$ cat src/rtl/btn_event_pkg.sv
// Shared types for the button event decoder: FSM state encoding.
package btn_event_pkg;

  typedef enum logic [1:0] {
    ST_ARM   = 2'd0,
    ST_IDLE  = 2'd1,
    ST_PRESS = 2'd2,
    ST_HOLD  = 2'd3
  } st_t;

endpackage

$ cat src/rtl/btn_event_if.sv
// Button level in, event pulses out. The button side (master) drives d_btn;
// btn_event (slave) drives the registered pulses, the held level and its FSM state.
// There is no valid/ready pair: every output is a one-cycle pulse or a level,
// and it is sampled on the clk edge that follows the cycle in which it is high.
// "release" is a language keyword, so that pulse is carried on release_pls.
interface btn_event_if;
  import btn_event_pkg::*;

  logic d_btn;
  logic press;
  logic release_pls;
  logic click;
  logic long_press;
  logic repeat_pls;
  logic held;
  st_t  state;

  modport master (
    output d_btn,
    input  press, release_pls, click, long_press, repeat_pls, held, state
  );

  modport slave (
    input  d_btn,
    output press, release_pls, click, long_press, repeat_pls, held, state
  );

endinterface

$ cat src/rtl/btn_event_timer.sv
// Hold/repeat counter: clears to 0 unless incrementing, and flags when it
// equals the terminal count supplied by the FSM.
module btn_event_timer #(
  parameter int CNT_W = 25
) (
  input  logic             clk,
  input  logic             rst,
  input  logic             clr,
  input  logic             inc,
  input  logic [CNT_W-1:0] tc_val,
  output logic             tc
);

  logic [CNT_W-1:0] cnt;

  always_ff @(posedge clk or posedge rst) begin
    if (rst) begin
      cnt <= '0;
    end else if (clr) begin
      cnt <= '0;
    end else if (inc) begin
      cnt <= cnt + 1'b1;
    end
  end

  assign tc = (cnt == tc_val);

endmodule

$ cat src/rtl/btn_event.sv
// Decodes a debounced button level into press/release/click/long/repeat pulses.
// All outputs are registered and appear one clk after the sampled level change.
module btn_event
  import btn_event_pkg::*;
#(
  parameter int LONG_CYCLES   = 25_000_000,
  parameter int REPEAT_CYCLES = 5_000_000,
  parameter int CNT_W         = 25
) (
  input  logic        clk,
  input  logic        rst,
  btn_event_if.slave  bus
);

  if (LONG_CYCLES < 2 || LONG_CYCLES >= (1 << CNT_W)) begin : g_bad_long
    $error("btn_event: LONG_CYCLES out of range");
  end
  if (REPEAT_CYCLES < 1 || REPEAT_CYCLES >= (1 << CNT_W)) begin : g_bad_repeat
    $error("btn_event: REPEAT_CYCLES out of range");
  end

  localparam logic [CNT_W-1:0] LONG_TC = CNT_W'(LONG_CYCLES - 1);
  localparam logic [CNT_W-1:0] REP_TC  = CNT_W'(REPEAT_CYCLES - 1);

  st_t              state;
  logic             press_r, release_r, click_r, long_r, repeat_r, held_r;
  logic             tmr_inc;
  logic             tmr_tc;
  logic [CNT_W-1:0] tmr_tc_val;

  // The counter is cleared on the press edge, so it reads k-1 on the k-th
  // edge after press; comparing against N-1 fires exactly N edges later.
  always_comb begin
    tmr_inc    = 1'b0;
    tmr_tc_val = (state == ST_HOLD) ? REP_TC : LONG_TC;
    if ((state == ST_PRESS || state == ST_HOLD) && bus.d_btn && !tmr_tc) begin
      tmr_inc = 1'b1;
    end
  end

  btn_event_timer #(.CNT_W(CNT_W)) u_timer (
    .clk    (clk),
    .rst    (rst),
    .clr    (~tmr_inc),
    .inc    (tmr_inc),
    .tc_val (tmr_tc_val),
    .tc     (tmr_tc)
  );

  always_ff @(posedge clk or posedge rst) begin
    if (rst) begin
      state     <= ST_ARM;
      press_r   <= 1'b0;
      release_r <= 1'b0;
      click_r   <= 1'b0;
      long_r    <= 1'b0;
      repeat_r  <= 1'b0;
      held_r    <= 1'b0;
    end else begin
      press_r   <= 1'b0;
      release_r <= 1'b0;
      click_r   <= 1'b0;
      long_r    <= 1'b0;
      repeat_r  <= 1'b0;
      case (state)
        ST_ARM: begin
          held_r <= 1'b0;
          if (!bus.d_btn) state <= ST_IDLE;
        end
        ST_IDLE: begin
          if (bus.d_btn) begin
            state   <= ST_PRESS;
            press_r <= 1'b1;
            held_r  <= 1'b1;
          end
        end
        ST_PRESS: begin
          // Release is checked first so it wins over a coincident threshold.
          if (!bus.d_btn) begin
            state     <= ST_IDLE;
            release_r <= 1'b1;
            click_r   <= 1'b1;
            held_r    <= 1'b0;
          end else if (tmr_tc) begin
            state  <= ST_HOLD;
            long_r <= 1'b1;
          end
        end
        ST_HOLD: begin
          if (!bus.d_btn) begin
            state     <= ST_IDLE;
            release_r <= 1'b1;
            held_r    <= 1'b0;
          end else if (tmr_tc) begin
            repeat_r <= 1'b1;
          end
        end
        default: state <= ST_ARM;
      endcase
    end
  end

  assign bus.press       = press_r;
  assign bus.release_pls = release_r;
  assign bus.click       = click_r;
  assign bus.long_press  = long_r;
  assign bus.repeat_pls  = repeat_r;
  assign bus.held        = held_r;
  assign bus.state       = state;

endmodule

$ cat src/flat_wrapper.sv
// flat-port wrapper written by rule: the top's interface ports become plain ports
module btn_event_flat import btn_event_pkg::*;
#(
  parameter int LONG_CYCLES   = 25_000_000,
  parameter int REPEAT_CYCLES = 5_000_000,
  parameter int CNT_W         = 25
)
  (clk, rst, bus_d_btn, bus_press, bus_release_pls, bus_click, bus_long_press, bus_repeat_pls, bus_held, bus_state);
  btn_event_if bus_i ();
  input  logic clk;
  input  logic rst;
  input wire logic [$bits(bus_i.d_btn)-1:0] bus_d_btn;
  output wire logic [$bits(bus_i.press)-1:0] bus_press;
  output wire logic [$bits(bus_i.release_pls)-1:0] bus_release_pls;
  output wire logic [$bits(bus_i.click)-1:0] bus_click;
  output wire logic [$bits(bus_i.long_press)-1:0] bus_long_press;
  output wire logic [$bits(bus_i.repeat_pls)-1:0] bus_repeat_pls;
  output wire logic [$bits(bus_i.held)-1:0] bus_held;
  output wire logic [$bits(bus_i.state)-1:0] bus_state;
  assign bus_i.d_btn = bus_d_btn;
  assign bus_press = bus_i.press;
  assign bus_release_pls = bus_i.release_pls;
  assign bus_click = bus_i.click;
  assign bus_long_press = bus_i.long_press;
  assign bus_repeat_pls = bus_i.repeat_pls;
  assign bus_held = bus_i.held;
  assign bus_state = bus_i.state;
  btn_event #(.LONG_CYCLES(LONG_CYCLES), .REPEAT_CYCLES(REPEAT_CYCLES), .CNT_W(CNT_W)) u_core (.clk(clk), .rst(rst), .bus(bus_i));
endmodule
$ cat config.mk
export PLATFORM = ihp-sg13g2
export DESIGN_NAME = btn_event_flat
export DESIGN_NICKNAME = d
export VERILOG_FILES = /design/src/rtl/btn_event_pkg.sv /design/src/rtl/btn_event_if.sv /design/src/rtl/btn_event_timer.sv /design/src/rtl/btn_event.sv /design/src/flat_wrapper.sv
export SDC_FILE = /design/constraint.sdc
export NUM_CORES = 1
export LEC_CHECK = 0
export BUFFER_PORTS_ARGS = -buffer_cell sg13g2_buf_2
export CORE_MARGIN = 35
export CORE_UTILIZATION = 63
export CTS_CLUSTER_DIAMETER = 40
export DETAILED_ROUTE_END_ITERATION = 12
export HOLD_SLACK_MARGIN = 0.08
export PLACE_DENSITY_LB_ADDON = 0.12
export SYNTH_ARGS = -nofsm -noshare
export SYNTH_HDL_FRONTEND = slang
export SYNTH_SLANG_ARGS = --single-unit
$ cat constraint.sdc
create_clock -name clk -period 3.8 [get_ports clk]
set_clock_uncertainty 0.2 [all_clocks]
set_input_delay 0 -clock clk [delete_from_list [all_inputs] [get_ports clk]]
set_output_delay 0 -clock clk [all_outputs]
set_load 0.02 [all_outputs]
== After elaboration in Yosys (flattened, before gate mapping) ==
Cells that the tools add are included.

* Bits of input ports: 3
* Flip-flop bits (word level): 33
* Output and inout bits: 8

* Add/subtract/negate cells: 1
* Reduce and logical (&&, ||, !) cells: 9
* Equal/unequal tests: 8
* Mux-type cells: 20

{| class="wikitable"
|+ Operator list
! operator !! count
|-
| $mux 25 || 2
|-
| $add 25x1->25 const B || 1
|-
| $eq 25x25->1 || 1
|-
| $mux 1 || 12
|-
| $mux 2 || 4
|-
| $ne 2x2->1 const B || 3
|-
| $pmux 2 s3 || 1
|-
| $eq 2x2->1 const B || 2
|-
| $reduce_or 2->1 || 2
|-
| $ne 3x2->1 const B || 1
|-
| $pmux 1 s3 || 1
|-
| $reduce_and 3->1 || 1
|-
| $eq 2x1->1 const B || 1
|-
| $logic_and 1x1->1 || 2
|-
| $logic_not 2->1 || 1
|-
| $reduce_and 2->1 || 1
|-
| $logic_not 1->1 || 1
|-
| $logic_or 1x1->1 || 1
|}

== Depth between registers and ports, before layout ==
Gate-level depths: netlist (run 1).

* Depth in word-level cells: 7
* Depth in mapped cells: 8

== Cells and area by module ==
Synthesis (run 1) repeated with hierarchy kept, for this count alone.

* Cells, all modules: 205
* Area, all modules: 3509.0 µm²

{| class="wikitable"
|+ By module, submodules not included
! module !! instances !! area each (µm²) !! cells an instance
|-
| btn_event_timer || 1 || 2933.9 || 175
|-
| btn_event || 1 || 575.2 || 30
|}

== Least setup slack after synthesis (run 1) ==
OpenSTA, ideal clock, no wires.

* Path kind: register -> register
* Start: reg u_core.u_timer.cnt[0]
* End: reg u_core.u_timer.cnt[17]
* Path buffers: 1
* Cell stages (with the launch flop): 7
* Clock period less this slack: 1443 ps
* Path slack: 2357 ps
* Arrival time: 1119 ps
* Required time: 3476 ps
* Cells stage by stage: dfrbpq_1 -> nand4_1 -> buf_4 -> nor4_2 -> nand4_1 -> or3_1 -> a21oi_1

* Cells in the longest elaborated chain, start to end: 5

{| class="wikitable"
|+ Ends and longest elaborated chain
! what !! line !! text
|-
| from (decl) || btn_event_timer.sv:14 || <nowiki>logic [CNT_W-1:0] cnt;</nowiki>
|-
| from (signal assigned) || btn_event_timer.sv:22 || <nowiki>cnt <= cnt + 1'b1;</nowiki>
|-
| parallel branches: the longest is 4 deep, another holds $add 25x1->25 || n/a ||
|-
| $mux 25 * || btn_event_timer.sv:19 || <nowiki>end else if (clr) begin</nowiki>
|}

Mark *: on every way between the ends.
A chain may end at the register's enable or synchronous reset.

== Final worst setup path (run 1) ==
Ends and elaborated chain as after synthesis.

==> results.md, run 1 <==
Floorplanning:
- The overall die width is 137.7 um.
- The core outline area is 4318 sq um.
- The die boundary height is roughly 140 um.
- The starting density of the core is 0.6681.
- The well tap count is 0.
- For this design the top-level I/O count stands at 11.
- The floorplan step defined a die boundary enclosing 18950 sq um.
- The number of rows created at floorplan is 17.

Critical path:
- The type of the worst setup path is reg2reg.
- The endpoint identified for the worst register-to-register timing path is u_core.u_timer.cnt[17].
- The largest fanout on the critical path is 8.
- Data on the critical path arrives at its endpoint at 1.89 ns.
- In this run the critical register-to-register path is launched from u_core.u_timer.cnt[0].
- For the worst setup path, the data required time is about 3.7 ns.
- The type of destination of the critical path is a register.
- The critical path launch point type is a register.
- The worst reg-to-reg setup slack is between 1.5 and 2 ns.
- The depth of the most critical reg-to-reg path is 5.

Route:
- The final route contains 1156 vias.
- Dividing the detail-routed via count by the number of cells gives 6.052.
- The final routed wire length divided by cell count is 22.62 um.
- For this run, design rule violations remaining after detail routing come to 0.
- The number of routed nets with antenna violations is 0.
- For this run, the detailed router's first-pass iteration total came to 4.
- After the first detailed-routing iteration, the DRC count stood at 85.
- For this block, the routed nets add up to approximately 4300 um of wire.

Yosys:
- The number of cells produced by synthesis is 160.
- Summing every instance area after synthesis gives 2885 sq um.
- The per-instance average area after synthesis is 18.03 sq um.
- The post-synthesis cell type count is 25.
- The cell taking the most area after synthesis is sg13g2_dfrbpq_1.
- By area the synthesized netlist is led by sg13g2_dfrbpq_1, sg13g2_xor2_1, sg13g2_nor2_1, sg13g2_xnor2_1, sg13g2_nand4_1.
- The number of flip-flops and latches in the synthesized netlist is 33.
- The area share of the leading cell type in the synthesized netlist is 0.5604.
- The count of synthesis-stage warnings from yosys is 1.
- The synthesized net count is around 160.
- The share of the yosys chip area belonging to registers is 0.5604.

Cells and area:
- The share of final-layout standard cells stronger than drive strength 1 is 0.1152.
- Once layout is done, the placed cells without fillers occupy between 3000 and 4000 sq um.
- The layout filler cell count is 193.
- The area growth from synthesis to layout is 8.805%.
- The diode insertion count for antenna repair is 0.
- The net count reported at finish is 189.

GRT:
- The via count of the first global-routing pass is approximately 1200.
- The first-pass GRT wire length is 7207 um.
- After global routing the overflow that remains totals 0.
- In the global route stage, overall resource usage came out at 0.03281.
- The number of antenna violations at the first check in global routing is 0.
- The maximum number of pins on one net before global-route repair is 9.

STA:
- Headroom to the max-slew limit came out at 0.8174.
- The post-route fraction of the period consumed by the critical path is 0.5214.
- The count of final setup violators is 0.
- The worst path in the final design needs a cycle of 1.981 ns, including I/O delays and setup.
- Setup repair after global routing left no endpoint under its margin.
- The number of max-fanout violations in the final report is 0.
- The number of failing hold endpoints at the final stage is 0.
- The number of pins with negative max-slew slack in the final report is 0.
- Adding up every negative setup slack in the final design gives 0 ns.
- At the pin with the least slew margin, the transition time is about 0.46 ns.
- The top achievable clock speed is between 0.5 and 0.6 GHz.

Place:
- The congestion estimate from routability-driven global placement came to 0.4916.
- The cell area after placement is 2987 sq um.
- The quantity of I/O buffers inserted on ports is 10.
- The HPWL after detailed placement is 3304 um.

Pwr:
- VDD sags by at most 0.001752 V.
- The power per cell area is roughly 200 nW/um^2.
- The clock share of power is 0.209.
- Of the total power, registers draw 0.756.
- Summed over all nets, the switching power comes to 0.09665 mW.
- The internal power of the cells totals ~0.53 mW.
- Of the total power, the share spent switching nets is 0.1538.
- The leakage power total is 87.87 nW.
- The share of total power dissipated in combinational logic is 0.036.

Run status:
- The run finished with clean final reports.

Clocking:
- The CTS buffer count is 9.
- The H-tree generated during clock tree synthesis spans 3 levels.
- The post-CTS setup-driven buffer insertion count is 0.
- The worst-case clock buffer depth is 2.
- The CTS tree is built.
- The clock input transition at the sequential cells of the worst setup and hold paths is 0.06 ns.
- The clock tree root driver cell is sg13g2_buf_2.
- CTS saw 33 sinks.
- The clock latency reported for the late side of the worst-skew pair is 0.23 ns.

Min path:
- The sink of the worst hold path is u_core.bus.release_pls.
- The worst hold path stage count is 3.
- The beginning of the worst hold path is bus_d_btn.
- The worst hold path class is in2reg.

Run:
- Max-cap violations in this run came to 0.
flip-flops by register name (all words and copies together), names as in the netlist:
signal                  cells
u_core.bus.held             1
u_core.bus.release_pls      1
u_core.bus.repeat_pls       1
u_core.bus.state            2
u_core.bus.long_press       1
u_core.u_timer.cnt         25
u_core.bus.press            1
u_core.bus.click            1
layout make-up:
cell class                      instances  area [sq um]  area share
Sequential cell                        33          1617      0.5150
Clock buffer                            9         81.65     0.02601
Multi-Input combinational cell        114          1178      0.3751
Inverter                                8         43.55     0.01387
Timing Repair Buffer                   20         181.4     0.05780
Clock inverter                          7         38.10     0.01214
through the flow:
stage,std cells,setup slack (ns),util,power (mW),hold slack (ns)
2_1_floorplan,160,2.357,-,0.4946,-0.1471
3_3_place_gp,173,1.953,0.6916,0.5033,-0.02711
3_5_place_dp,173,1.868,0.6916,0.5040,-0.02710
4_1_cts,191,1.838,0.7269,0.6343,0.08571
5_1_grt,191,1.668,0.7269,0.6505,0.09313
6_report,191,1.819,0.7269,0.6282,0.1016
synthesized netlist by cell type:
library cell and count:
sg13g2_or3_1 2, sg13g2_nand2_1 13, sg13g2_xor2_1 15, sg13g2_or2_2 1, sg13g2_buf_2 2, sg13g2_inv_1 8, sg13g2_nand4_1 9, sg13g2_dfrbpq_1 33
sg13g2_nor3_1 4, sg13g2_a21o_1 1, sg13g2_nand3_1 5, sg13g2_a21oi_1 3, sg13g2_o21ai_1 6, sg13g2_or4_1 1, sg13g2_buf_4 1, sg13g2_and3_1 2
sg13g2_nor4_2 2, sg13g2_nor2_1 26, sg13g2_or2_1 1, sg13g2_nor2b_1 1, sg13g2_and4_1 3, sg13g2_xnor2_1 8, sg13g2_and2_1 8, sg13g2_nor4_1 3
sg13g2_buf_1 2
repair_timing:
action / CTS / global route
gates resized for setup: 0 / 0
hold endpoints to repair: 17 / 0
hold buffers: 2 / 0
worst max-delay path, cell delays in order, from the launching register on:
cell,delay (ns)
sg13g2_dfrbpq_1,0.24
sg13g2_nand4_1,0.39
sg13g2_nor4_2,0.49
sg13g2_nand4_1,0.28
sg13g2_or3_1,0.18
sg13g2_a21oi_1,0.07
cell usage in the layout (no fill, tap or decap):
| cell | count |
|---|---|
| sg13g2_nand3_1 | 5 |
| sg13g2_o21ai_1 | 6 |
| sg13g2_nor4_2 | 2 |
| sg13g2_dfrbpq_1 | 33 |
| sg13g2_or3_1 | 2 |
| sg13g2_xor2_1 | 15 |
| sg13g2_buf_2 | 19 |
| sg13g2_nor2b_1 | 1 |
| sg13g2_a21oi_1 | 3 |
| sg13g2_or2_2 | 1 |
| sg13g2_inv_1 | 15 |
| sg13g2_xnor2_1 | 8 |
| sg13g2_nand4_1 | 9 |
| sg13g2_nor3_1 | 4 |
| sg13g2_dlygate4sd3_1 | 2 |
| sg13g2_a21o_1 | 1 |
| sg13g2_nor2_1 | 26 |
| sg13g2_and3_1 | 2 |
| sg13g2_or2_1 | 1 |
| sg13g2_and2_1 | 8 |
| sg13g2_and4_1 | 3 |
| sg13g2_buf_1 | 8 |
| sg13g2_nand2_1 | 13 |
| sg13g2_or4_1 | 1 |
| sg13g2_nor4_1 | 3 |
power by group through the flow:
| stage | Clock (mW) | Sequential [mW] | Combinational (mW) |
|---|---|---|---|
| floorplan | 0 | 0.485 | 0.00940 |
| global route | 0.152 | 0.474 | 0.0248 |
| finish | 0.131 | 0.475 | 0.0224 |
| global placement | 0 | 0.482 | 0.0212 |
| detailed placement | 0 | 0.483 | 0.0215 |
| CTS | 0.137 | 0.474 | 0.0228 |
metal layers:
| metal | vias to the layer above | GRT usage | wire length (um) |
|---|---|---|---|
| Metal1 | 616 | - | - |
| Metal2 | 518 | 0.07469 | 2152 |
| Metal3 | 22 | 0.05811 | 2070 |
| Metal4 | 0 | 0 | 97 |
| Metal5 | - | 0 | 0 |
how the worst max path moves through the flow:
| stage | start | slack (ns) | depth (start not counted) | endpoint |
|---|---|---|---|---|
| after global routing | u_core.u_timer.cnt[0] | 1.67 | 5 | u_core.u_timer.cnt[17] |
| after detailed placement | u_core.u_timer.cnt[0] | 1.87 | 5 | u_core.u_timer.cnt[17] |
| after global placement | u_core.u_timer.cnt[0] | 1.95 | 7 | u_core.u_timer.cnt[7] |
| final | u_core.u_timer.cnt[0] | 1.82 | 5 | u_core.u_timer.cnt[17] |
| after CTS | u_core.u_timer.cnt[0] | 1.84 | 5 | u_core.u_timer.cnt[17] |
| after floorplan | u_core.u_timer.cnt[0] | 2.36 | 6 | u_core.u_timer.cnt[17] |
kinds of logic after synthesis:
family                 Yosys count  synth area share
AO/OA/AOI/OAI                   10           0.03270
flip-flops                      33            0.5604
buffers and inverters           13           0.03145
AND/OR/NAND/NOR                 81            0.2597
XOR/XNOR                        23            0.1157
Power figures use the tool's default switching activity.
==> run 2: changes to the inputs <==
--- a/config.mk
+++ b/config.mk
@@ -5,9 +5,10 @@
 export SDC_FILE = /design/constraint.sdc
 export NUM_CORES = 1
 export LEC_CHECK = 0
+export ABC_AREA = 1
 export BUFFER_PORTS_ARGS = -buffer_cell sg13g2_buf_2
 export CORE_MARGIN = 35
-export CORE_UTILIZATION = 63
+export CORE_UTILIZATION = 52
 export CTS_CLUSTER_DIAMETER = 40
 export DETAILED_ROUTE_END_ITERATION = 12
 export HOLD_SLACK_MARGIN = 0.08
==> constraint.sdc (replaced) <==
create_clock -name clk -period 1.77 [get_ports clk]
set_clock_uncertainty 0.2 [all_clocks]
set_input_delay 0 -clock clk [delete_from_list [all_inputs] [get_ports clk]]
set_output_delay 0 -clock clk [all_outputs]
set_load 0.02 [all_outputs]
==> run 2 against run 1 <==
The run now ends with setup timing unresolved. Critical path type unchanged. Largest power group unchanged. Core utilization is 6.8 points lower. Fmax is 11% higher. Sequential cell count unchanged.
==> results.md, run 2 <==
GRT:
- The global route total overflow came to 0 (unchanged).
- The global-route usage over all layers is 0.03272 (was 0.03281).
- The first-pass GRT wire length is 7452 um (was 7207 um).
- The maximum number of pins on one net before global-route repair is 9 (unchanged).
- The number of antenna violations at the first check in global routing is 0 (unchanged).
- The via count of the first global-routing pass is 1274 (was 1192).

STA:
- The final critical-path required period is 1.778 ns (was 1.981 ns).
- The number of failing hold endpoints at the final stage came to 0 (unchanged).
- The number of pins with negative max-slew slack in the final report is 0 (unchanged).
- The headroom to the max-slew limit is 0.9121 (was 0.8174).
- Unrepaired setup endpoints after global routing: yes (was no).
- The top achievable clock speed is 0.5626 GHz (was 0.5047 GHz).
- The minimum hold slack is 0.1005 ns (was 0.1016 ns).
- The final total negative setup slack is -0.007541 ns (was 0 ns).
- The post-route fraction of the period consumed by the critical path is 1.004 (was 0.5214).
- The pin slew with the least headroom to its limit is 0.2205 ns (was 0.4580 ns).
- The count of final setup violators is 1 (was 0).
- The number of max-fanout violations in the final report was 0 (unchanged).
- The slack of the critical path was -0.007541 ns (was 1.819 ns).

Pwr:
- The power per cell area is 448.9 nW/um^2 (was 200.1 nW/um^2).
- The clock share of power is 0.262 (was 0.209).
- The overall power of the completed layout is 1.459 mW (was 0.6282 mW).
- The portion of total power attributed to combinational logic is 0.035 (was 0.036).
- The switching part of the total power was 0.1544 (was 0.1538).
- The fraction of power consumed by sequential logic is 0.703 (was 0.756).
- The leakage power total is 118.3 nW (was 87.87 nW).
- The worst-case vdd ir drop was 0.003483 V (was 0.001752 V).
- The reported net switching power is 0.2251 mW (was 0.09665 mW).
- The internal cell power was 1.233 mW (was 0.5315 mW).

Yosys:
- The per-instance average area after synthesis is 15.92 sq um (was 18.03 sq um).
- The number of cells produced by synthesis was 173 (was 160).
- The number of flip-flops and latches in the synthesized netlist is 33 (unchanged).
- The post-synthesis cell type count is 19 (was 25).
- The count of synthesis-stage warnings from yosys was 1 (unchanged).
- Most frequent cells after synthesis: sg13g2_dfrbpq_1, sg13g2_nor2_1, sg13g2_inv_1, sg13g2_nor3_1, sg13g2_nand2_1 (was sg13g2_dfrbpq_1, sg13g2_nor2_1, sg13g2_xor2_1, sg13g2_nand2_1, sg13g2_nand4_1).
- The cell taking the most area after synthesis is sg13g2_dfrbpq_1 (unchanged).
- The share of the yosys chip area belonging to registers is 0.5870 (was 0.5604).
- The synthesized net count was 176 (was 163).
- The area of the mapped netlist was 2754 sq um (was 2885 sq um).
- Top area cells in the synthesized netlist: sg13g2_dfrbpq_1, sg13g2_nor2_1, sg13g2_nor3_1, sg13g2_inv_1, sg13g2_nand2_1 (was sg13g2_dfrbpq_1, sg13g2_xor2_1, sg13g2_nor2_1, sg13g2_xnor2_1, sg13g2_nand4_1).
- The most frequently used flop master after synthesis was sg13g2_dfrbpq_1 (unchanged).
- The area share of the leading cell type in the synthesized netlist is 0.5870 (was 0.5604).

Critical path:
- The endpoint of the most critical register-to-register path is u_core.u_timer.cnt[24] (was u_core.u_timer.cnt[17]).
- The signal arrival time at the worst endpoint is 1.68 ns (was 1.89 ns).
- The type of the worst setup path is reg2reg (unchanged).
- The type of destination of the critical path was a register (unchanged).
- The critical path launch point type is a register (unchanged).
- The depth of the most critical reg-to-reg path is 9 (was 5).
- The required time at the endpoint of the critical path is 1.68 ns (was 3.71 ns).
- The startpoint of the worst register-to-register path is u_core.u_timer.cnt[0] (unchanged).
- The largest fanout on the critical path is 4 (was 8).
- The worst reg-to-reg setup slack is -0.008 ns (was 1.82 ns).

Route:
- The iteration-0 DRC count of the detailed router is 53 (was 85).
- The via count normalized by instance count was 5.923 (was 6.052).
- The final routed wire length divided by cell count came to 21.70 um (was 22.62 um).
- The number of routed nets with antenna violations is 0 (unchanged).
- The via count of the routed design was 1303 (was 1156).
- The number of iterations in the first detailed-routing pass is 4 (unchanged).
- The residual DRC count is 0 (unchanged).
- The routed wire length is 4773 um (was 4320 um).

Place:
- The cell area after placement is 2921 sq um (was 2987 sq um).
- The HPWL after detailed placement came to 3303 um (was 3304 um).
- The quantity of I/O buffers inserted on ports is 10 (unchanged).
- The routability-driven placement congestion ratio is 0.4816 (was 0.4916).

Cells and area:
- The number of flip-flops in the largest register came to 25 (unchanged).
- The final non-filler cell area is 3250 sq um (was 3139 sq um).
- The diode insertion count for antenna repair is 0 (unchanged).
- The net count reported at finish came to 218 (was 189).
- Commonest cells after routing, fill and taps aside: sg13g2_inv_1, sg13g2_dfrbpq_1, sg13g2_nor2_1 (was sg13g2_dfrbpq_1, sg13g2_nor2_1, sg13g2_buf_2).
- The share of final-layout standard cells stronger than drive strength 1 was 0.2136 (was 0.1152).
- The area growth from synthesis to layout came to 17.98% (was 8.805%).
- The most common cell after layout, fill and taps aside is sg13g2_inv_1 (was sg13g2_dfrbpq_1).
- Top Registers: u_core.u_timer.cnt x25, u_core.bus.state x2 (unchanged).
- The top register by number of flip-flops was u_core.u_timer.cnt (unchanged).

Clocking:
- The clock input transition at the sequential cells of the worst setup and hold paths is 0.04 ns (was 0.06 ns).
- The clock latency reported for the late side of the worst-skew pair is 0.22 ns (was 0.23 ns).
- The clock tree root driver cell is sg13g2_buf_4 (was sg13g2_buf_2).
- The CTS tree is built (unchanged).
- The count of H-tree levels built during CTS was 3 (unchanged).
- The sink count of the clock tree is 33 (unchanged).
- The worst-case clock buffer depth is 2 (unchanged).
- The CTS buffer count is 9 (unchanged).

Floorplanning:
- The core outline area is 4932 sq um (was 4318 sq um).
- The starting density of the core is 0.5585 (was 0.6681).
- The count of pins on the block boundary is 11 (unchanged).
- The overall die width is 142.8 um (was 137.7 um).
- The total die area is 20390 sq um (was 18950 sq um).
- The number of rows created at floorplan is 18 (was 17).
- The die boundary height is 142.8 um (was 137.7 um).
- The well tap count is 0 (unchanged).

Run:
- The reported max-cap violation count is 0 (unchanged).

Min path:
- The sink of the worst hold path is u_core.bus.held (was u_core.bus.release_pls).
- The beginning of the worst hold path is u_core.bus.held (was bus_d_btn).
- The worst hold path stage count is 2 (was 3).
- The worst hold path class is reg2reg (was in2reg).

Run status:
- The checks that failed: setup timing.
- Result of the run: finished, violations left (was completed).
## run 2: cell types whose count changed after synthesis, sizes merged, moves of 5 or more
cell   before  now
nor3        4   30
xor2       15    0
and2        8    2
nor2       26   35
nand2      13   18
xnor2       8    0
inv         8   28
## run 2: critical path, stage by stage, from the launching register on
cell and delay [ns]:
sg13g2_dfrbpq_2 0.20, sg13g2_nand3_1 0.14, sg13g2_nor3_2 0.13, sg13g2_nand4_1 0.18, sg13g2_nor3_2 0.14, sg13g2_nand4_1 0.18
sg13g2_nor3_2 0.18, sg13g2_nand3_1 0.15, sg13g2_nand2b_1 0.07, sg13g2_nor2b_2 0.10
## run 2: metal layers
| metal | global-route usage | vias to the layer above | routed length (um) |
|---|---|---|---|
| Metal1 | - | 676 | - |
| Metal2 | 0.08126 | 597 | 2753 |
| Metal3 | 0.05259 | 30 | 1876 |
| Metal4 | 0 | 0 | 144 |
| Metal5 | 0 | - | 0 |
## run 2: kinds of logic (layout without fill, tap and decap cells)
| kind of cell | Yosys count | count (layout) | synth area share |
|---|---|---|---|
| and+or+nand+nor | 106 | 106 | 0.3386 |
| AOI/OAI and AO/OA | 4 | 4 | 0.01318 |
| DFF | 33 | 33 | 0.5870 |
| buffers and inverters | 30 | 77 | 0.06126 |
## run 2: how the worst max path moves through the flow
stage | startpoint | end | slack, ns | depth (start not counted)
3_3_place_gp | u_core.u_timer.cnt[0] | u_core.u_timer.cnt[15] | 0.04 | 12
3_5_place_dp | u_core.u_timer.cnt[0] | u_core.u_timer.cnt[15] | -0.009 | 12
2_1_floorplan | u_core.u_timer.cnt[0] | u_core.u_timer.cnt[24] | 0.1 | 9
6_report | u_core.u_timer.cnt[0] | u_core.u_timer.cnt[24] | -0.008 | 9
4_1_cts | u_core.u_timer.cnt[0] | u_core.u_timer.cnt[15] | 0.007 | 12
5_1_grt | u_core.u_timer.cnt[0] | u_core.u_timer.cnt[24] | -0.11 | 9
## run 2: power groups by stage
| stage | registers [mW] | logic [mW] | clock network (mW) |
|---|---|---|---|
| detailed placement | 1.04 | 0.0474 | 0 |
| floorplan | 1.04 | 0.0204 | 0 |
| CTS | 1.02 | 0.0501 | 0.394 |
| global route | 1.02 | 0.0563 | 0.427 |
| global placement | 1.04 | 0.0465 | 0 |
| finish | 1.03 | 0.0505 | 0.383 |
## run 2: what timing repair did
action,4_1_cts,5_1_grt
cloned,0,0
gates resized for setup,0,17
setup buffers,1,8
endpoints found under the hold margin,18,0
pin swaps,1,8
setup endpoints to repair,1,18
hold buffers,2,0
## run 2: cell type report
cell class	instances	area [sq um]
clock buffers	9	130.6
clock inverters	7	38.10
fillers	249	1682
inverters	28	154.2
multi-input cells	110	1020
flip-flops and latches	33	1620
repair buffers	33	286.7
## run 2: through the flow
step,util,setup slack [ns],instances
6_report,0.6589,-0.007541,220
3_5_place_dp,0.5923,-0.008907,193
4_1_cts,0.6347,0.006613,212
2_1_floorplan,-,0.09645,173
5_1_grt,0.6589,-0.1106,220
3_3_place_gp,0.5923,0.04249,193
==> run 3: changes to the inputs <==
--- a/config.mk
+++ b/config.mk
@@ -8,11 +8,12 @@
 export ABC_AREA = 1
 export BUFFER_PORTS_ARGS = -buffer_cell sg13g2_buf_2
 export CORE_MARGIN = 35
-export CORE_UTILIZATION = 52
+export CORE_UTILIZATION = 62
 export CTS_CLUSTER_DIAMETER = 40
 export DETAILED_ROUTE_END_ITERATION = 12
 export HOLD_SLACK_MARGIN = 0.08
 export PLACE_DENSITY_LB_ADDON = 0.12
+export SKIP_LAST_GASP = 1
 export SYNTH_ARGS = -nofsm -noshare
 export SYNTH_HDL_FRONTEND = slang
 export SYNTH_SLANG_ARGS = --single-unit
==> constraint.sdc (replaced) <==
create_clock -name clk -period 2.2 [get_ports clk]
set_clock_uncertainty 0.2 [all_clocks]
set_input_delay 0 -clock clk [delete_from_list [all_inputs] [get_ports clk]]
set_output_delay 0 -clock clk [all_outputs]
set_load 0.02 [all_outputs]
==> run 3 against run 2 <==
The run now ends clean. Global-route usage is 0.22 points higher. Non-clock buffer count decreased by 14. Fmax fell by 7.2%. Via count decreased by 4.8%. Cell count decreased by 6.4%. Highest routed layer is now Metal5.
==> results.md, run 3 (synthesized netlist as in run 2, its figures left out) <==
Critical path:
- The worst reg-to-reg setup slack came to 0.29 ns (was -0.008 ns).
- The critical path launch point type is a register (unchanged).
- The largest fanout on the critical path was 5 (was 4).
- The signal arrival time at the worst endpoint was 1.84 ns (was 1.68 ns).
- The total buffers and inverters traversed by the critical path is 0 (unchanged).
- The cell class contributing the biggest share of worst-path delay is simple AND/OR/NAND/NOR gates (unchanged).
- Sequence of cells on the critical path: nand3_1, nor3_2, nand4_1, nor3_2, nand4_1, nor3_2, nand3_1, nand2b_1, nor2b_2 (unchanged).
- The type of destination of the critical path is a register (unchanged).
- The type of the worst setup path was reg2reg (unchanged).
- The most frequent cell on the critical path is sg13g2_nor3_2 (unchanged).
- The delay of the slowest critical-path stage was 0.23 ns (was 0.20 ns).
- The standard cell with the maximum stage delay on the critical path is sg13g2_dfrbpq_1 (was sg13g2_dfrbpq_2).
- The required time at the endpoint of the critical path is 2.12 ns (was 1.68 ns).

Cells and area:
- The net count reported at finish came to 204 (was 218).
- The most common cell after layout, fill and taps aside is sg13g2_inv_1 (unchanged).
- The final non-filler cell area came to 3034 sq um (was 3250 sq um).
- Top Registers: u_core.u_timer.cnt x25, u_core.bus.state x2 (unchanged).
- The area growth from synthesis to layout is 10.15% (was 17.98%).
- The top register by number of flip-flops was u_core.u_timer.cnt (unchanged).
- The layout filler cell count is 167 (was 249).
- The diode insertion count for antenna repair came to 0 (unchanged).
- The share of final-layout standard cells stronger than drive strength 1 is 0.1359 (was 0.2136).
- The final standard cell count with taps included and fillers excluded is 206 (was 220).
- Commonest cells after routing, fill and taps aside: sg13g2_inv_1, sg13g2_nor2_1, sg13g2_dfrbpq_1 (was sg13g2_inv_1, sg13g2_dfrbpq_1, sg13g2_nor2_1).
- The number of flip-flops in the largest register is 25 (unchanged).

STA:
- The final critical-path required period was 1.915 ns (was 1.778 ns).
- The headroom to the max-slew limit is 0.8817 (was 0.9121).
- The count of final setup violators was 0 (was 1).
- Unrepaired setup endpoints after global routing: no (was yes).
- The slack of the critical path is 0.2852 ns (was -0.007541 ns).
- The number of failing hold endpoints at the final stage was 0 (unchanged).
- The post-route fraction of the period consumed by the critical path came to 0.8704 (was 1.004).
- The final total negative setup slack was 0 ns (was -0.007541 ns).
- The number of max-fanout violations in the final report is 0 (unchanged).
- The top achievable clock speed is 0.5222 GHz (was 0.5626 GHz).
- The number of pins with negative max-slew slack in the final report is 0 (unchanged).
- The pin slew with the least headroom to its limit is 0.2965 ns (was 0.2205 ns).

GRT:
- The global-route usage over all layers is 0.03494 (was 0.03272).
- The number of antenna violations at the first check in global routing was 0 (unchanged).
- The global route total overflow is 0 (unchanged).
- The first-pass GRT wire length is 7322 um (was 7452 um).
- The maximum number of pins on one net before global-route repair came to 9 (unchanged).
- The via count of the first global-routing pass came to 1229 (was 1274).

Place:
- The setup slack after placement is 0.3077 ns (was -0.008907 ns).
- The cell area after placement came to 2881 sq um (was 2921 sq um).
- The routability-driven placement congestion ratio is 0.4889 (was 0.4816).
- The quantity of I/O buffers inserted on ports is 10 (unchanged).
- The total placed cells including tap cells was 188 (was 193).
- The HPWL after detailed placement came to 3315 um (was 3303 um).

Route:
- The number of iterations in the first detailed-routing pass is 4 (unchanged).
- The routed wire length is 4448 um (was 4773 um).
- The residual DRC count came to 0 (unchanged).
- The final routed wire length divided by cell count is 21.59 um (was 21.70 um).
- The via count of the routed design is 1240 (was 1303).
- The via count normalized by instance count is 6.019 (was 5.923).
- The number of routed nets with antenna violations was 0 (unchanged).
- The iteration-0 DRC count of the detailed router is 60 (was 53).

Pwr:
- The worst-case vdd ir drop is 0.004892 V (was 0.003483 V).
- The leakage power total is 75.20 nW (was 118.3 nW).
- The overall power of the completed layout is 1.090 mW (was 1.459 mW).
- The power per cell area came to 359.3 nW/um^2 (was 448.9 nW/um^2).

Run status:
- Result of the run: completed (was finished, violations left).

Clocking:
- The CTS buffer count is 9 (unchanged).
- The worst-case clock buffer depth came to 2 (unchanged).
- The count of H-tree levels built during CTS is 3 (unchanged).
- The clock input transition at the sequential cells of the worst setup and hold paths came to 0.06 ns (was 0.04 ns).
- The clock tree root driver cell is sg13g2_buf_2 (was sg13g2_buf_4).
- The clock latency reported for the late side of the worst-skew pair is 0.23 ns (was 0.22 ns).
- The sink count of the clock tree is 33 (unchanged).
- The CTS tree is built (unchanged).

Floorplanning:
- The well tap count is 0 (unchanged).
- The starting density of the core is 0.6875 (was 0.5585).
- The die boundary height is 136.7 um (was 142.8 um).
- The number of rows created at floorplan is 16 (was 18).
- The total die area is 18670 sq um (was 20390 sq um).
- The overall die width is 136.7 um (was 142.8 um).
- The core outline area came to 4006 sq um (was 4932 sq um).
- The count of pins on the block boundary is 11 (unchanged).

Run:
- The reported max-cap violation count is 0 (unchanged).

Min path:
- The worst hold path class was reg2reg (unchanged).
==> run 3: through the flow <==
stage	util	hold WS (ns)
floorplan	-	-0.1441
detailed placement	0.7192	-0.03011
finish	0.7572	0.1108
global placement	0.7192	-0.03903
global route	0.7572	0.1149
CTS	0.7572	0.09827
==> run 3: where the power goes <==
part	switching [mW]	internal, mW
clock	0.140	0.0899
sequential	0.00522	0.816
combinational	0.0273	0.0122
==> run 3: worst reg2reg max path, stage delays in order (launching register included) <==
cell and delay, ns:
sg13g2_dfrbpq_1 0.23, sg13g2_nand3_1 0.16, sg13g2_nor3_2 0.17, sg13g2_nand4_1 0.21, sg13g2_nor3_2 0.14, sg13g2_nand4_1 0.20
sg13g2_nor3_2 0.20, sg13g2_nand3_1 0.14, sg13g2_nand2b_1 0.06, sg13g2_nor2b_2 0.10
==> run 3: layout make-up <==
class / count / area [sq um] / share of cell area
clock inverter: 7 / 38.10 / 0.01256
inverter: 28 / 154.2 / 0.05084
sequential: 33 / 1617 / 0.5329
clock buffer: 9 / 81.65 / 0.02691
timing repair buffer: 19 / 174.2 / 0.05742
multi-input combinational: 110 / 968.9 / 0.3194
==> run 3: repair_timing <==
item                      CTS  global route
hold buffers                2             0
hold endpoints to repair   17             0
setup buffers               0             0
resized for setup           0             0
==> run 3: final timing paths <==
check	start	to	depth (start not counted)
min in group asynchronous	rst	u_core.u_timer.cnt[12]	3
hold / removal	u_core.u_timer.cnt[0]	u_core.u_timer.cnt[0]	1
hold reg to reg	u_core.u_timer.cnt[0]	u_core.u_timer.cnt[0]	1
max in group asynchronous	rst	u_core.bus.long_press	5
setup reg to reg	u_core.u_timer.cnt[0]	u_core.u_timer.cnt[24]	9
setup / recovery	u_core.u_timer.cnt[0]	u_core.u_timer.cnt[24]	9
==> run 3: per-layer routing <==
metal | vias to the layer above | GRT usage | routed length [um]
Metal2 | 562 | 0.09279 | 2591
Metal1 | 644 | - | -
Metal4 | 2 | 0 | 119
Metal3 | 32 | 0.05145 | 1726
Metal5 | - | 0 | 12
